File: src/rtl/plru_pkg.sv
// Shared types and tree pseudo-LRU helpers for the allocation controller.
// Trees are carried in a max-size vector (bit n = node n, bit 0 unused) so one function serves any depth up to 64 entries.
package plru_pkg;

  localparam int PLRU_MAX_LG2 = 6;

  typedef enum logic [1:0] {
    ST_IDLE,
    ST_EVICT,
    ST_GRANT
  } alloc_state_e;

  typedef logic [(1 << PLRU_MAX_LG2)-1:0] plru_tree_t;
  typedef logic [PLRU_MAX_LG2-1:0]        plru_idx_t;

  // Follow node bits from the root; each bit read is also the next index bit.
  function automatic plru_idx_t plru_victim(plru_tree_t tree, int lg2);
    plru_idx_t node;
    plru_idx_t idx;
    node = plru_idx_t'(1);
    idx  = '0;
    for (int l = 0; l < PLRU_MAX_LG2; l++) begin
      if (l < lg2) begin
        idx  = {idx[PLRU_MAX_LG2-2:0], tree[node]};
        node = {node[PLRU_MAX_LG2-2:0], tree[node]};
      end
    end
    return idx;
  endfunction

  function automatic plru_tree_t plru_update(plru_tree_t tree, plru_idx_t idx, int lg2);
    plru_tree_t t;
    plru_idx_t  node;
    plru_idx_t  path;
    logic       dir;
    t    = tree;
    node = plru_idx_t'(1);
    path = idx << (PLRU_MAX_LG2 - lg2);
    for (int l = 0; l < PLRU_MAX_LG2; l++) begin
      if (l < lg2) begin
        dir     = path[PLRU_MAX_LG2-1];
        t[node] = ~dir;
        node    = {node[PLRU_MAX_LG2-2:0], dir};
        path    = path << 1;
      end
    end
    return t;
  endfunction

endpackage

File: src/rtl/plru_alloc_ctrl_if.sv
// Request/touch/invalidate/eviction signal bundle for plru_alloc_ctrl.
// master = requesting/downstream side, slave = the controller.
interface plru_alloc_ctrl_if #(
  parameter int LG2_DEPTH = 3,
  parameter int DW        = 32
);
  localparam int N = 1 << LG2_DEPTH;

  logic                 alloc_req;
  logic [DW-1:0]        alloc_tag;
  logic                 alloc_gnt;
  logic [LG2_DEPTH-1:0] alloc_idx;
  logic                 touch_valid;
  logic [LG2_DEPTH-1:0] touch_idx;
  logic                 inval_valid;
  logic [LG2_DEPTH-1:0] inval_idx;
  logic                 evict_valid;
  logic [LG2_DEPTH-1:0] evict_idx;
  logic [DW-1:0]        evict_tag;
  logic                 evict_ready;
  logic [N-1:0]         valid_mask;
  logic                 full;

  modport master (
    output alloc_req, alloc_tag, touch_valid, touch_idx, inval_valid, inval_idx, evict_ready,
    input  alloc_gnt, alloc_idx, evict_valid, evict_idx, evict_tag, valid_mask, full
  );

  modport slave (
    input  alloc_req, alloc_tag, touch_valid, touch_idx, inval_valid, inval_idx, evict_ready,
    output alloc_gnt, alloc_idx, evict_valid, evict_idx, evict_tag, valid_mask, full
  );

endinterface

File: src/rtl/plru_tree_state.sv
// PLRU node flops (nodes 1..N-1) with a single update port and a
// combinational victim output.
module plru_tree_state
  import plru_pkg::*;
#(
  parameter int LG2_DEPTH = 3
) (
  input  logic                 clk,
  input  logic                 resetn,
  input  logic                 upd_valid,
  input  logic [LG2_DEPTH-1:0] upd_idx,
  output logic [LG2_DEPTH-1:0] victim_idx
);

  localparam int N = 1 << LG2_DEPTH;

  logic [N-1:1] tree_q, tree_d;
  plru_tree_t   tree_ext, tree_new;
  plru_idx_t    idx_ext, victim_ext;
  logic         unused_ext_bits;

  // NOTE: every output gets a default at the top of the block so no path
  // leaves it unassigned; that is what keeps this logic latch-free.
  always_comb begin
    tree_ext          = '0;
    tree_ext[N-1:1]   = tree_q;
    idx_ext           = '0;
    idx_ext[LG2_DEPTH-1:0] = upd_idx;
    tree_new          = plru_update(tree_ext, idx_ext, LG2_DEPTH);
    victim_ext        = plru_victim(tree_ext, LG2_DEPTH);
    tree_d            = upd_valid ? tree_new[N-1:1] : tree_q;
    victim_idx        = victim_ext[LG2_DEPTH-1:0];
  end

  assign unused_ext_bits = ^{tree_new, victim_ext};

  // NOTE: flops take non-blocking (<=) so all registers update together at
  // the edge; combinational blocks use blocking (=) to allow overrides.
  always_ff @(posedge clk or negedge resetn) begin
    if (!resetn) tree_q <= '0;
    else         tree_q <= tree_d;
  end

endmodule

File: src/rtl/plru_alloc_ctrl.sv
// Allocation controller: lowest free slot first, otherwise PLRU victim with
// an eviction handshake before the grant.
module plru_alloc_ctrl
  import plru_pkg::*;
#(
  parameter int LG2_DEPTH = 3,
  parameter int DW        = 32
) (
  input logic             clk,
  input logic             resetn,
  plru_alloc_ctrl_if.slave bus
);

  localparam int N = 1 << LG2_DEPTH;
  typedef logic [LG2_DEPTH-1:0] idx_t;

  alloc_state_e  state_q, state_d;
  idx_t          sel_q, sel_d;
  logic [N-1:0]  valid_q, valid_d;
  logic [DW-1:0] tag_q [N];
  logic          tag_we;
  logic          upd_valid;
  idx_t          upd_idx;
  idx_t          victim_idx;
  idx_t          free_idx;
  logic          any_free;
  logic          touch_ok;

  plru_tree_state #(.LG2_DEPTH(LG2_DEPTH)) u_tree (
    .clk        (clk),
    .resetn     (resetn),
    .upd_valid  (upd_valid),
    .upd_idx    (upd_idx),
    .victim_idx (victim_idx)
  );

  // Descending scan so the last hit written is the lowest free index.
  always_comb begin
    free_idx = '0;
    any_free = 1'b0;
    for (int i = N - 1; i >= 0; i--) begin
      if (!valid_q[i]) begin
        free_idx = idx_t'(i);
        any_free = 1'b1;
      end
    end
  end

  always_comb begin
    state_d   = state_q;
    sel_d     = sel_q;
    valid_d   = valid_q;
    tag_we    = 1'b0;
    upd_valid = 1'b0;
    upd_idx   = bus.touch_idx;
    touch_ok  = bus.touch_valid && valid_q[bus.touch_idx];

    // The slot owned by an eviction or grant in flight cannot be freed under it.
    if (bus.inval_valid && !(state_q != ST_IDLE && bus.inval_idx == sel_q))
      valid_d[bus.inval_idx] = 1'b0;

    case (state_q)
      ST_IDLE: begin
        upd_valid = touch_ok;
        if (bus.alloc_req) begin
          state_d = any_free ? ST_GRANT : ST_EVICT;
          sel_d   = any_free ? free_idx : victim_idx;
        end
      end
      ST_EVICT: begin
        upd_valid = touch_ok;
        if (bus.evict_ready) begin
          valid_d[sel_q] = 1'b0;
          state_d        = ST_GRANT;
        end
      end
      ST_GRANT: begin
        valid_d[sel_q] = 1'b1;
        tag_we         = 1'b1;
        upd_valid      = 1'b1;
        upd_idx        = sel_q;
        state_d        = ST_IDLE;
      end
      default: state_d = ST_IDLE;
    endcase
  end

  always_ff @(posedge clk or negedge resetn) begin
    if (!resetn) begin
      state_q <= ST_IDLE;
      sel_q   <= '0;
      valid_q <= '0;
    end else begin
      state_q <= state_d;
      sel_q   <= sel_d;
      valid_q <= valid_d;
    end
  end

  // NOTE: the tag array has no reset; a tag is only observed through a
  // valid slot, and the evict_tag output is gated to zero outside EVICT.
  always_ff @(posedge clk) begin
    if (tag_we) tag_q[sel_q] <= bus.alloc_tag;
  end

  assign bus.alloc_gnt   = (state_q == ST_GRANT);
  assign bus.alloc_idx   = bus.alloc_gnt ? sel_q : '0;
  assign bus.evict_valid = (state_q == ST_EVICT);
  assign bus.evict_idx   = bus.evict_valid ? sel_q : '0;
  assign bus.evict_tag   = bus.evict_valid ? tag_q[sel_q] : '0;
  assign bus.valid_mask  = valid_q;
  assign bus.full        = &valid_q;

endmodule

File: src/flat_wrapper.sv
// flat-port wrapper written by rule: the top's interface ports become plain ports
module plru_alloc_ctrl_flat import plru_pkg::*;
#(
  parameter int LG2_DEPTH = 3,
  parameter int DW        = 32
)
  (clk, resetn, bus_alloc_req, bus_alloc_tag, bus_touch_valid, bus_touch_idx, bus_inval_valid, bus_inval_idx, bus_evict_ready, bus_alloc_gnt, bus_alloc_idx, bus_evict_valid, bus_evict_idx, bus_evict_tag, bus_valid_mask, bus_full);
  plru_alloc_ctrl_if #(.LG2_DEPTH(LG2_DEPTH), .DW(DW)) bus_i ();
  input logic clk;
  input logic resetn;
  input wire logic [$bits(bus_i.alloc_req)-1:0] bus_alloc_req;
  input wire logic [$bits(bus_i.alloc_tag)-1:0] bus_alloc_tag;
  input wire logic [$bits(bus_i.touch_valid)-1:0] bus_touch_valid;
  input wire logic [$bits(bus_i.touch_idx)-1:0] bus_touch_idx;
  input wire logic [$bits(bus_i.inval_valid)-1:0] bus_inval_valid;
  input wire logic [$bits(bus_i.inval_idx)-1:0] bus_inval_idx;
  input wire logic [$bits(bus_i.evict_ready)-1:0] bus_evict_ready;
  output wire logic [$bits(bus_i.alloc_gnt)-1:0] bus_alloc_gnt;
  output wire logic [$bits(bus_i.alloc_idx)-1:0] bus_alloc_idx;
  output wire logic [$bits(bus_i.evict_valid)-1:0] bus_evict_valid;
  output wire logic [$bits(bus_i.evict_idx)-1:0] bus_evict_idx;
  output wire logic [$bits(bus_i.evict_tag)-1:0] bus_evict_tag;
  output wire logic [$bits(bus_i.valid_mask)-1:0] bus_valid_mask;
  output wire logic [$bits(bus_i.full)-1:0] bus_full;
  assign bus_i.alloc_req = bus_alloc_req;
  assign bus_i.alloc_tag = bus_alloc_tag;
  assign bus_i.touch_valid = bus_touch_valid;
  assign bus_i.touch_idx = bus_touch_idx;
  assign bus_i.inval_valid = bus_inval_valid;
  assign bus_i.inval_idx = bus_inval_idx;
  assign bus_i.evict_ready = bus_evict_ready;
  assign bus_alloc_gnt = bus_i.alloc_gnt;
  assign bus_alloc_idx = bus_i.alloc_idx;
  assign bus_evict_valid = bus_i.evict_valid;
  assign bus_evict_idx = bus_i.evict_idx;
  assign bus_evict_tag = bus_i.evict_tag;
  assign bus_valid_mask = bus_i.valid_mask;
  assign bus_full = bus_i.full;
  plru_alloc_ctrl #(.LG2_DEPTH(LG2_DEPTH), .DW(DW)) u_core (.clk(clk), .resetn(resetn), .bus(bus_i));
endmodule
File: config.mk
export PLATFORM = asap7
export DESIGN_NAME = plru_alloc_ctrl_flat
export DESIGN_NICKNAME = d
export VERILOG_FILES = /design/src/rtl/plru_pkg.sv /design/src/rtl/plru_alloc_ctrl_if.sv /design/src/rtl/plru_tree_state.sv /design/src/rtl/plru_alloc_ctrl.sv /design/src/flat_wrapper.sv
export SDC_FILE = /design/constraint.sdc
export NUM_CORES = 1
export LEC_CHECK = 0
export ABC_CLOCK_PERIOD_IN_PS = 394
export BUFFER_PORTS_ARGS = -buffer_cell BUFx2_ASAP7_75t_R
export CAP_MARGIN = 10
export CORE_UTILIZATION = 50
export CORNER = BC
export DETAILED_ROUTE_END_ITERATION = 10
export PLACE_DENSITY_LB_ADDON = 0.08
export SETUP_SLACK_MARGIN = 2.0
export SYNTH_ARGS = -nofsm -noshare
export SYNTH_HDL_FRONTEND = slang
export SYNTH_SLANG_ARGS = --single-unit
File: constraint.sdc
# times in ps, capacitances in fF
create_clock -name clk -period 394 [get_ports clk]
set_input_delay 19.7 -clock clk [delete_from_list [all_inputs] [get_ports clk]]
set_output_delay 19.7 -clock clk [all_outputs]
set_load 1 [all_outputs]
Word level (Yosys, flattened, before mapping)
Memories as Yosys holds them, arrays and structs flattened.
Cells that the tools add are included.
W data, S select, Z words.
{"block": "word_totals", "regBits": 20, "mem_bits_rw": 256, "memories": 1}
{"name": "u_core.tag_q", "depth": 8, "word_bits": 32, "read_ports": 1, "rd_ports_with_merged_regs": 0, "write_ports": 1, "line": "plru_alloc_ctrl.sv:20", "source": "logic [DW-1:0] tag_q [N];"}
{"block": "op_classes", "n_lt_le_gt_ge": 11, "eq_ne": 5, "n_mux": 48, "bitwise_logic": 8, "reduce_logical": 14}
{"operator": "$bwmux W64", "count": 2}
{"operator": "$mux W3", "count": 12}
{"operator": "$mux W32", "count": 1}
{"operator": "$mux W1", "count": 19}
{"operator": "$and A8 B8 Y8", "count": 2}
{"operator": "$mux W8", "count": 2}
{"operator": "$not A8 Y8", "count": 2}
{"operator": "$pmux W8 S2", "count": 1}
{"operator": "$lt A2 B7 Y1 const B", "count": 2}
{"operator": "$lt A3 B7 Y1 const B", "count": 2}
{"operator": "$lt A3 B4 Y1 const B", "count": 3}
{"operator": "$ge A3 B1 Y1 const B", "count": 3}
{"operator": "$or A8 B8 Y8", "count": 1}
{"operator": "$reduce_and A8 Y1", "count": 1}
{"operator": "$logic_and A1 B1 Y1", "count": 7}
{"operator": "$demux W1 S3", "count": 2}
{"operator": "$mux W2", "count": 3}
{"operator": "$ne A2 B2 Y1 const B", "count": 2}
{"operator": "$pmux W2 S2", "count": 1}
{"operator": "$reduce_and A2 Y1", "count": 2}
{"operator": "$bmux W1 S3", "count": 1}
{"operator": "$eq A3 B3 Y1", "count": 1}
{"operator": "$not A1 Y1", "count": 3}
{"operator": "$bmux W1 S2", "count": 1}
{"operator": "other kinds (10)", "count": 10}

Logic depth before layout (Yosys ltp)
Gate-level depths: netlist (run 1).
{"block": "logic_depth", "ltp_word": 11, "depth_mapped": 9, "mapped_depth_nobuf": 7}

Cells and area by module
Synthesis (run 1) repeated with hierarchy kept, for this count alone.
{"block": "unflattened", "hier_cells": 1436, "area_unflattened_um2": 187.995}
{"module": "plru_alloc_ctrl", "instances": 1, "cells_each": 1396, "area_per_inst_um2": 182.323}
{"module": "plru_tree_state", "instances": 1, "cells_each": 40, "area_per_inst_um2": 5.672}

Worst setup path before layout (run 1)
OpenSTA, ideal clock, no wires.
{"block": "synth_timing", "path_kind": "reg-to-output", "startpoint": "register u_core.sel_q[2]", "endpoint": "output bus_evict_tag[8]", "arrival_ps": 188.8, "t_required_ps": 374.3, "slack_ps": 185.5, "stages_incl_launch_ff": 8, "path_buffers": 2, "cell_sequence": "DFFASRHQNx1 > INVx2 > OR3x1 > BUFx2 > BUFx2 > OAI22x1 > OR4x1 > AND2x2"}
{"block": "synth_via", "elab_chain_len": 2}
{"element": "start, declared", "line": "plru_alloc_ctrl.sv:18", "source": "idx_t sel_q, sel_d;"}
{"element": "start signal, assigned", "line": "plru_alloc_ctrl.sv:95", "source": "sel_q <= sel_d;"}
{"element": "$mem_v2 Z8 W32"}
{"element": "$mux W32", "line": "plru_alloc_ctrl.sv:110", "source": "assign bus.evict_tag = bus.evict_valid ? tag_q[sel_q] : '0;"}
{"element": "end, declared", "line": "flat_wrapper.sv:22", "source": "output wire logic [$bits(bus_i.evict_tag)-1:0] bus_evict_tag;"}
No other way between the ends.

Final worst setup path (run 1)
{"block": "layout_timing", "startpoint": "register u_core.sel_q[0]", "endpoint": "output bus_evict_tag[1]"}
Same word-level chain as after synthesis.

==> flow_summary.toml, run 1 <==
[status]
status = "complete, no violations"

[yosys]
ys_seq_elements = 276
yosysWarnings = 1
ys_seq_area_share_pct = 46.9
synth_cell_type_count = 33
syn_area_per_cell_um2 = 0.142
syn_area_um2 = 175
synthCells = 1233

[sta]
final-setup-viol-count = 0
hold_slack_ps = 3.34
timing.setup.tns_ps = 0
max_clock_freq_mhz = 2810
slew_headroom_pct = 54.0
drv_slew = 0
timing.final.ws_setup_ps = 37.6
hold_viol = 0
fin_crit_ps = 356
post-route-period-util_pct = 90.5
fin_worst_skew_ps = 5.75
rsz0062_at_grt = "false"
worstMarginPinSlew_ps = 147

[global_route]
grt_pass1_vias = 11300
track_usage_pct = 10.6
grt_max_degree = 53
grt_pass1_wl_um = 5930
overflow = 0

[pwr]
power_w = 0.00498
vdd_ir_drop_max_mv = 5.25
leakage_nw = 116
p_per_area_nw_per_um2 = 24900

[routing]
detail-route-antenna-nets = 0
drcViolationCount = 0
vias_per_cell = 7.56
vias = 12200
drtIter0Drc = 263
routed_wl_um = 3810
wl_per_cell_um = 2.35
first_pass_iters = 3

[worst_setup_path]
r2r_slack_ps = 101
worstSetupEndpointType = "primary output"
worstSetupPathType = "flop to primary output"
worst_r2r_path_depth = 6
setup.worst_path.start_class = "flop"
path_max_fanout = 13
cp.required_ps = 374
cp.arrival_ps = 337
reg2reg_from = "u_core.state_q[0]$_DFFE_PN0P_"
r2r_end = "u_core.tag_q[4][9]$_DFFE_PP_"

[finish]
syn_to_final_growth_pct = 14.1
utilization_pct = 57.5
nNetsFinal = 1502
layout-drive-gt1-share_pct = 28.2
antenna_cells = 0

[cts]
clock_latency_ps = 70
cts.clk_slew.worst_paths_ps = 12
cts_made_buffers = 34
cts_sinks = 276
cts_setup_buffers = 0
htree_levels = 2
cts_tree = "built"
cts_resized = 0
clock_path_buffers = 3
root_buffer = "BUFx4"
holdBufCountCts = 153

[placed_design]
post-place-ws_ps = 113
dp_hpwl_um = 2270
place.gp.congestion = 0.555
place.port_buffers = 92

[run]
cap_violations = 0

[worst_hold_path]
hold_class = "primary input to flop"
min-delay-start = "bus_inval_idx[1]"
holdPathStages = 5
min_to = "u_core.bus.valid_mask[2]$_DFF_PN0_"

[floorplan]
rows = 69
die_h_um = 20.7
initial_utilization_pct = 50.4
io_pins = 93
die_w_um = 20.7
core-area_um2 = 348
die_area_um2 = 430
[through the flow]
| step | instances | instance area [µm²] |
|---|---|---|
| after floorplan | 1252 | 176 |
| after global placement | 1407 | 181 |
| after detailed placement | 1407 | 181 |
| after CTS | 1619 | 200 |
| after global routing | 1619 | 200 |
| final | 1619 | 200 |
[sequential cells by signal, indices dropped and copies added (netlist names)]
signal	cells
u_core.sel_q	3
u_core.u_tree.tree_q	7
u_core.tag_q	256
u_core.bus.valid_mask	8
u_core.state_q	2
[critical path: stages, from the launching register on]
cell and delay [ps]:
DFFASRHQNx1 62, INVx3 17, OR3x1 63, BUFx3 40
OAI22x1 15, OR4x1 31, AND2x2 16, BUFx2 14
[cell usage in the layout (no fill, tap or decap), types with 11 or more instances in the layout]
master,synthesis,final
OA211x2,11,11
NOR2x1,270,266
DFFHQNx1,256,256
DFFASRHQNx1,20,20
OR4x1,34,34
AND2x2,38,38
INVx1,17,17
TIEHIx1,1,20
BUFx3,30,18
OAI22x1,131,131
AO21x1,270,270
BUFx2,53,257
BUFx8,0,30
AND3x1,15,15
[cell families after synthesis]
| family | after synthesis | share of synthesized area [%] |
|---|---|---|
| DFF | 276 | 46.9 |
| and+or+nand+nor | 391 | 20.0 |
| buffers and inverters | 125 | 5.91 |
| xor gates and xnor gates | 1 | 0.0914 |
| other | 1 | 0.0249 |
| AOI/OAI and AO/OA | 439 | 27.1 |
[power by group]
part           internal, W  leakage, nW  switching (W)  total (W)
clock             0.000485         6.58       0.000380   0.000864
sequential         0.00197         42.8       0.000475    0.00245
combinational     0.000906         67.0       0.000763    0.00167
[worst max path at each step]
| stage | startpoint | end | slack [ps] | cells after the start |
|---|---|---|---|---|
| final | u_core.sel_q[0]$_DFFE_PN0P_ | bus_evict_tag[1] | 38 | 7 |
| after global routing | u_core.sel_q[0]$_DFFE_PN0P_ | bus_evict_tag[1] | 28 | 7 |
| after CTS | u_core.sel_q[0]$_DFFE_PN0P_ | bus_evict_tag[1] | 39 | 7 |
| after detailed placement | u_core.sel_q[0]$_DFFE_PN0P_ | bus_evict_tag[1] | 113 | 7 |
| after floorplan | u_core.sel_q[2]$_DFFE_PN0P_ | bus_evict_tag[8] | 185 | 7 |
| after global placement | u_core.sel_q[0]$_DFFE_PN0P_ | bus_evict_tag[1] | 118 | 7 |
[synthesized netlist by cell type]
cell | number | share of area, %
AO21x1 | 270 | 13
NOR2x1 | 270 | 13
DFFHQNx1 | 256 | 43
OAI22x1 | 131 | 11
BUFx2 | 53 | 2.2
AND2x2 | 38 | 1.9
OR4x1 | 34 | 2.0
BUFx3 | 30 | 1.5
DFFASRHQNx1 | 20 | 4.3
BUFx6f | 17 | 1.4
INVx1 | 17 | 0.42
AND3x1 | 15 | 0.75
OR3x1 | 13 | 0.65
OA211x2 | 11 | 0.73
NAND2x1 | 10 | 0.50
AOI21x1 | 9 | 0.60
OA21x2 | 5 | 0.29
OA22x2 | 5 | 0.42
INVx2 | 4 | 0.13
NOR2x2 | 4 | 0.33
AOI211x1 | 3 | 0.30
BUFx4f | 3 | 0.20
OAI21x1 | 3 | 0.20
OR2x2 | 3 | 0.15
AND2x4 | 1 | 0.083
AND4x1 | 1 | 0.058
AO221x1 | 1 | 0.083
AO222x2 | 1 | 0.10
INVx3 | 1 | 0.042
NAND2x2 | 1 | 0.083
NAND3x1 | 1 | 0.091
TIEHIx1 | 1 | 0.025
XNOR2x2 | 1 | 0.091
[metal layers]
metal  vias to the layer above  wire, µm  global-route usage (%)
M6                           0         0                       0
M1                        4717         -                       -
M7                           -         0                       0
M3                         579      1750                    20.5
M4                          96       271                    1.94
M5                           0        94                    2.09
M2                        6848      1690                    27.4
[area by class of cell]
cell class / instances / area (µm²)
Clock buffer: 57 / 7.92
Clock inverter: 2 / 0.146
Tap cell: 138 / 4.02
Tie cell: 20 / 0.875
Timing Repair Buffer: 273 / 20.9
Inverter: 22 / 1.05
Fill cell: 1835 / 148
Sequential cell: 276 / 82.2
Multi-Input combinational cell: 831 / 83.1
No activity file was read; power rests on OpenSTA's default activity.
==> run 2: changes to the inputs <==
Settings changed: ABC_CLOCK_PERIOD_IN_PS 394 to 390.
Clock period 394 ps to 390 ps, I/O delays scaled along.
==> run 2 against run 1 <==
Register-to-register slack worse by 2 ps. Power is 1.9% higher. Non-clock buffer count is 10 higher. Via count is 1.5% lower. Flip-flop and latch count stayed put. Final cell count is 0.62% higher. Critical endpoint is now bus_evict_tag[22]. Worst setup slack worse by 13 ps. Critical path depth stayed put. Sequential share of layout area is 0.20 points lower. Highest routed layer unchanged. Clock power is 5.4% higher.
==> flow_summary.toml, run 2 (synthesized netlist as in run 1, its figures left out) <==
[worst_setup_path]
slowest_delay_ps = 62
setup.worst_path.start_class = "flop"
worst_path_max_delay_cell = "DFFASRHQNx1"
cp_top_family = "simple AND/OR/NAND/NOR gates"
reg2reg_from = "u_core.state_q[1]$_DFFE_PN0P_"
cp.required_ps = 371
worstSetupPathType = "flop to primary output"
worstSetupEndpointType = "primary output"
crit_buf_inv = 3
path_max_fanout = 20
startpoint = "u_core.sel_q[1]$_DFFE_PN0P_"
cp.arrival_ps = 346
path_cells = "INVx2 -> OR3x2 -> BUFx3 -> OAI22x1 -> OR4x1 -> AND2x2 -> BUFx2"

[finish]
layout_commonest_cell = "AO21x1"
final_cell_mix = "AO21x1 (270), NOR2x1 (266), BUFx2 (266)"
antenna_cells = 0
layout.cells.non_filler = 1629
final_area_um2 = 201
nNetsFinal = 1513
fillerInstances = 1840
largest_register_ffs = 256
layout-drive-gt1-share_pct = 28.6
syn_to_final_growth_pct = 14.7
utilization_pct = 57.8
top_register = "u_core.tag_q"

[global_route]
busiest_layer = "M2"
grtUsagem4_pct = 1.92
grt_pass1_vias = 11100
overflow = 0
grt_use_m3_pct = 21.3
grt_max_degree = 42
track_usage_pct = 10.6
grt_pass1_wl_um = 5860
use_m2_pct = 25.9

[cts]
clock_latency_ps = 70
cts_resized = 0
clock_path_buffers = 3
cts_tree = "built"
htree_levels = 2
root_buffer = "BUFx4"
cts_made_buffers = 35
cts.clk_slew.worst_paths_ps = 12
cts_sinks = 276

[pwr]
netSwitchingFraction_pct = 32.2
internal_power_w = 0.00344
leakage_nw = 117
p_clk_share_pct = 17.9
combPwrFrac_pct = 33.5
vdd_ir_drop_max_mv = 5.48
power_switching_w = 0.00164
sequentialPowerShare_pct = 48.6
p_per_area_nw_per_um2 = 25200

[floorplan]
io_pins = 93
die_w_um = 20.7
die_area_um2 = 430
initial_utilization_pct = 50.4
die_h_um = 20.7
rows = 69
core-area_um2 = 348

[placed_design]
place.gp.congestion = 0.542
dp_hpwl_um = 2260
dp.cells = 1408
place.port_buffers = 92
dpl_cell_area_um2 = 181

[routing]
first_pass_iters = 4
drcViolationCount = 0
vias = 12100
routed_wl_um = 3790
drtIter0Drc = 245
vias_per_cell = 7.40
detail-route-antenna-nets = 0
wl_per_cell_um = 2.32

[worst_hold_path]
hold_class = "primary input to flop"
min-delay-start = "bus_inval_idx[1]"

[sta]
drv_slew = 0
final-setup-viol-count = 0
worstMarginPinSlew_ps = 163
max_clock_freq_mhz = 2740
rsz0062_at_grt = "false"
post-route-period-util_pct = 93.7
hold_viol = 0
slew_headroom_pct = 48.9
fin_worst_skew_ps = 3.80
timing.setup.tns_ps = 0
hold_slack_ps = 3.39
fin_crit_ps = 365

[run]
cap_violations = 0

[status]
status = "complete, no violations"
-- run 2: cell types whose count changed in the layout (fill, tap and decap cells not counted) --
cell	change
INVx5	+1
BUFx2	+9
BUFx24	+1
INVx3	-1
BUFx8	+1
BUFx6f	-3
BUFx3	+4
BUFx4f	-2
-- run 2: metal layers --
| layer | vias to the layer above | routed length (µm) |
|---|---|---|
| M7 | - | 0 |
| M4 | 102 | 255 |
| M2 | 6677 | 1620 |
| M6 | 0 | 0 |
| M5 | 0 | 104 |
| M1 | 4738 | - |
| M3 | 534 | 1810 |
-- run 2: through the flow --
step	setup slack [ps]	power, W
5_1_grt	8.20	0.00523
6_report	24.6	0.00508
4_1_cts	24.1	0.00509
3_3_place_gp	104	0.00408
3_5_place_dp	101	0.00408
2_1_floorplan	182	0.00391
-- run 2: final timing paths --
path | to | slack (ps) | cells past startpoint
max in group asynchronous | u_core.state_q[0]$_DFFE_PN0P_ | 356 | 6
min reg2reg | u_core.u_tree.tree_q[5]$_DFFE_PN0P_ | 39 | 1
min | u_core.bus.valid_mask[2]$_DFF_PN0_ | 3 | 5
max | bus_evict_tag[22] | 25 | 7
max reg2reg | u_core.tag_q[3][25]$_DFFE_PP_ | 99 | 7
min in group asynchronous | u_core.bus.valid_mask[6]$_DFF_PN0_ | 15 | 6
-- run 2: tightest hold or removal path, cell delays in order --
cell	delay [ps]
BUFx2	10
BUFx2	17
AND3x1	21
OAI21x1	7
OA21x2	11
-- run 2: power groups by stage --
stage | registers, W | logic [W] | clock network (W)
final | 0.00247 | 0.00170 | 0.000911
after global routing | 0.00250 | 0.00178 | 0.000958
after CTS | 0.00247 | 0.00170 | 0.000922
after detailed placement | 0.00250 | 0.00158 | 0
after global placement | 0.00250 | 0.00158 | 0
after floorplan | 0.00245 | 0.00145 | 0
-- run 2: timing repair --
item | 4_1_cts | 5_1_grt
hold buffers | 162 | 0
endpoints found under the hold margin | 294 | 0
setup buffers | 0 | 0
-- run 2: cell type report --
type | count | area (µm²) | share of cell area [%]
Multi-Input combinational cell | 831 | 83.1 | 41.3
Sequential cell | 276 | 82.2 | 40.9
Timing Repair Buffer | 283 | 21.5 | 10.7
Clock buffer | 57 | 8.30 | 4.12
Tap cell | 138 | 4.02 | 2.00
Inverter | 22 | 1.05 | 0.522
Tie cell | 20 | 0.875 | 0.435
Clock inverter | 2 | 0.175 | 0.0870
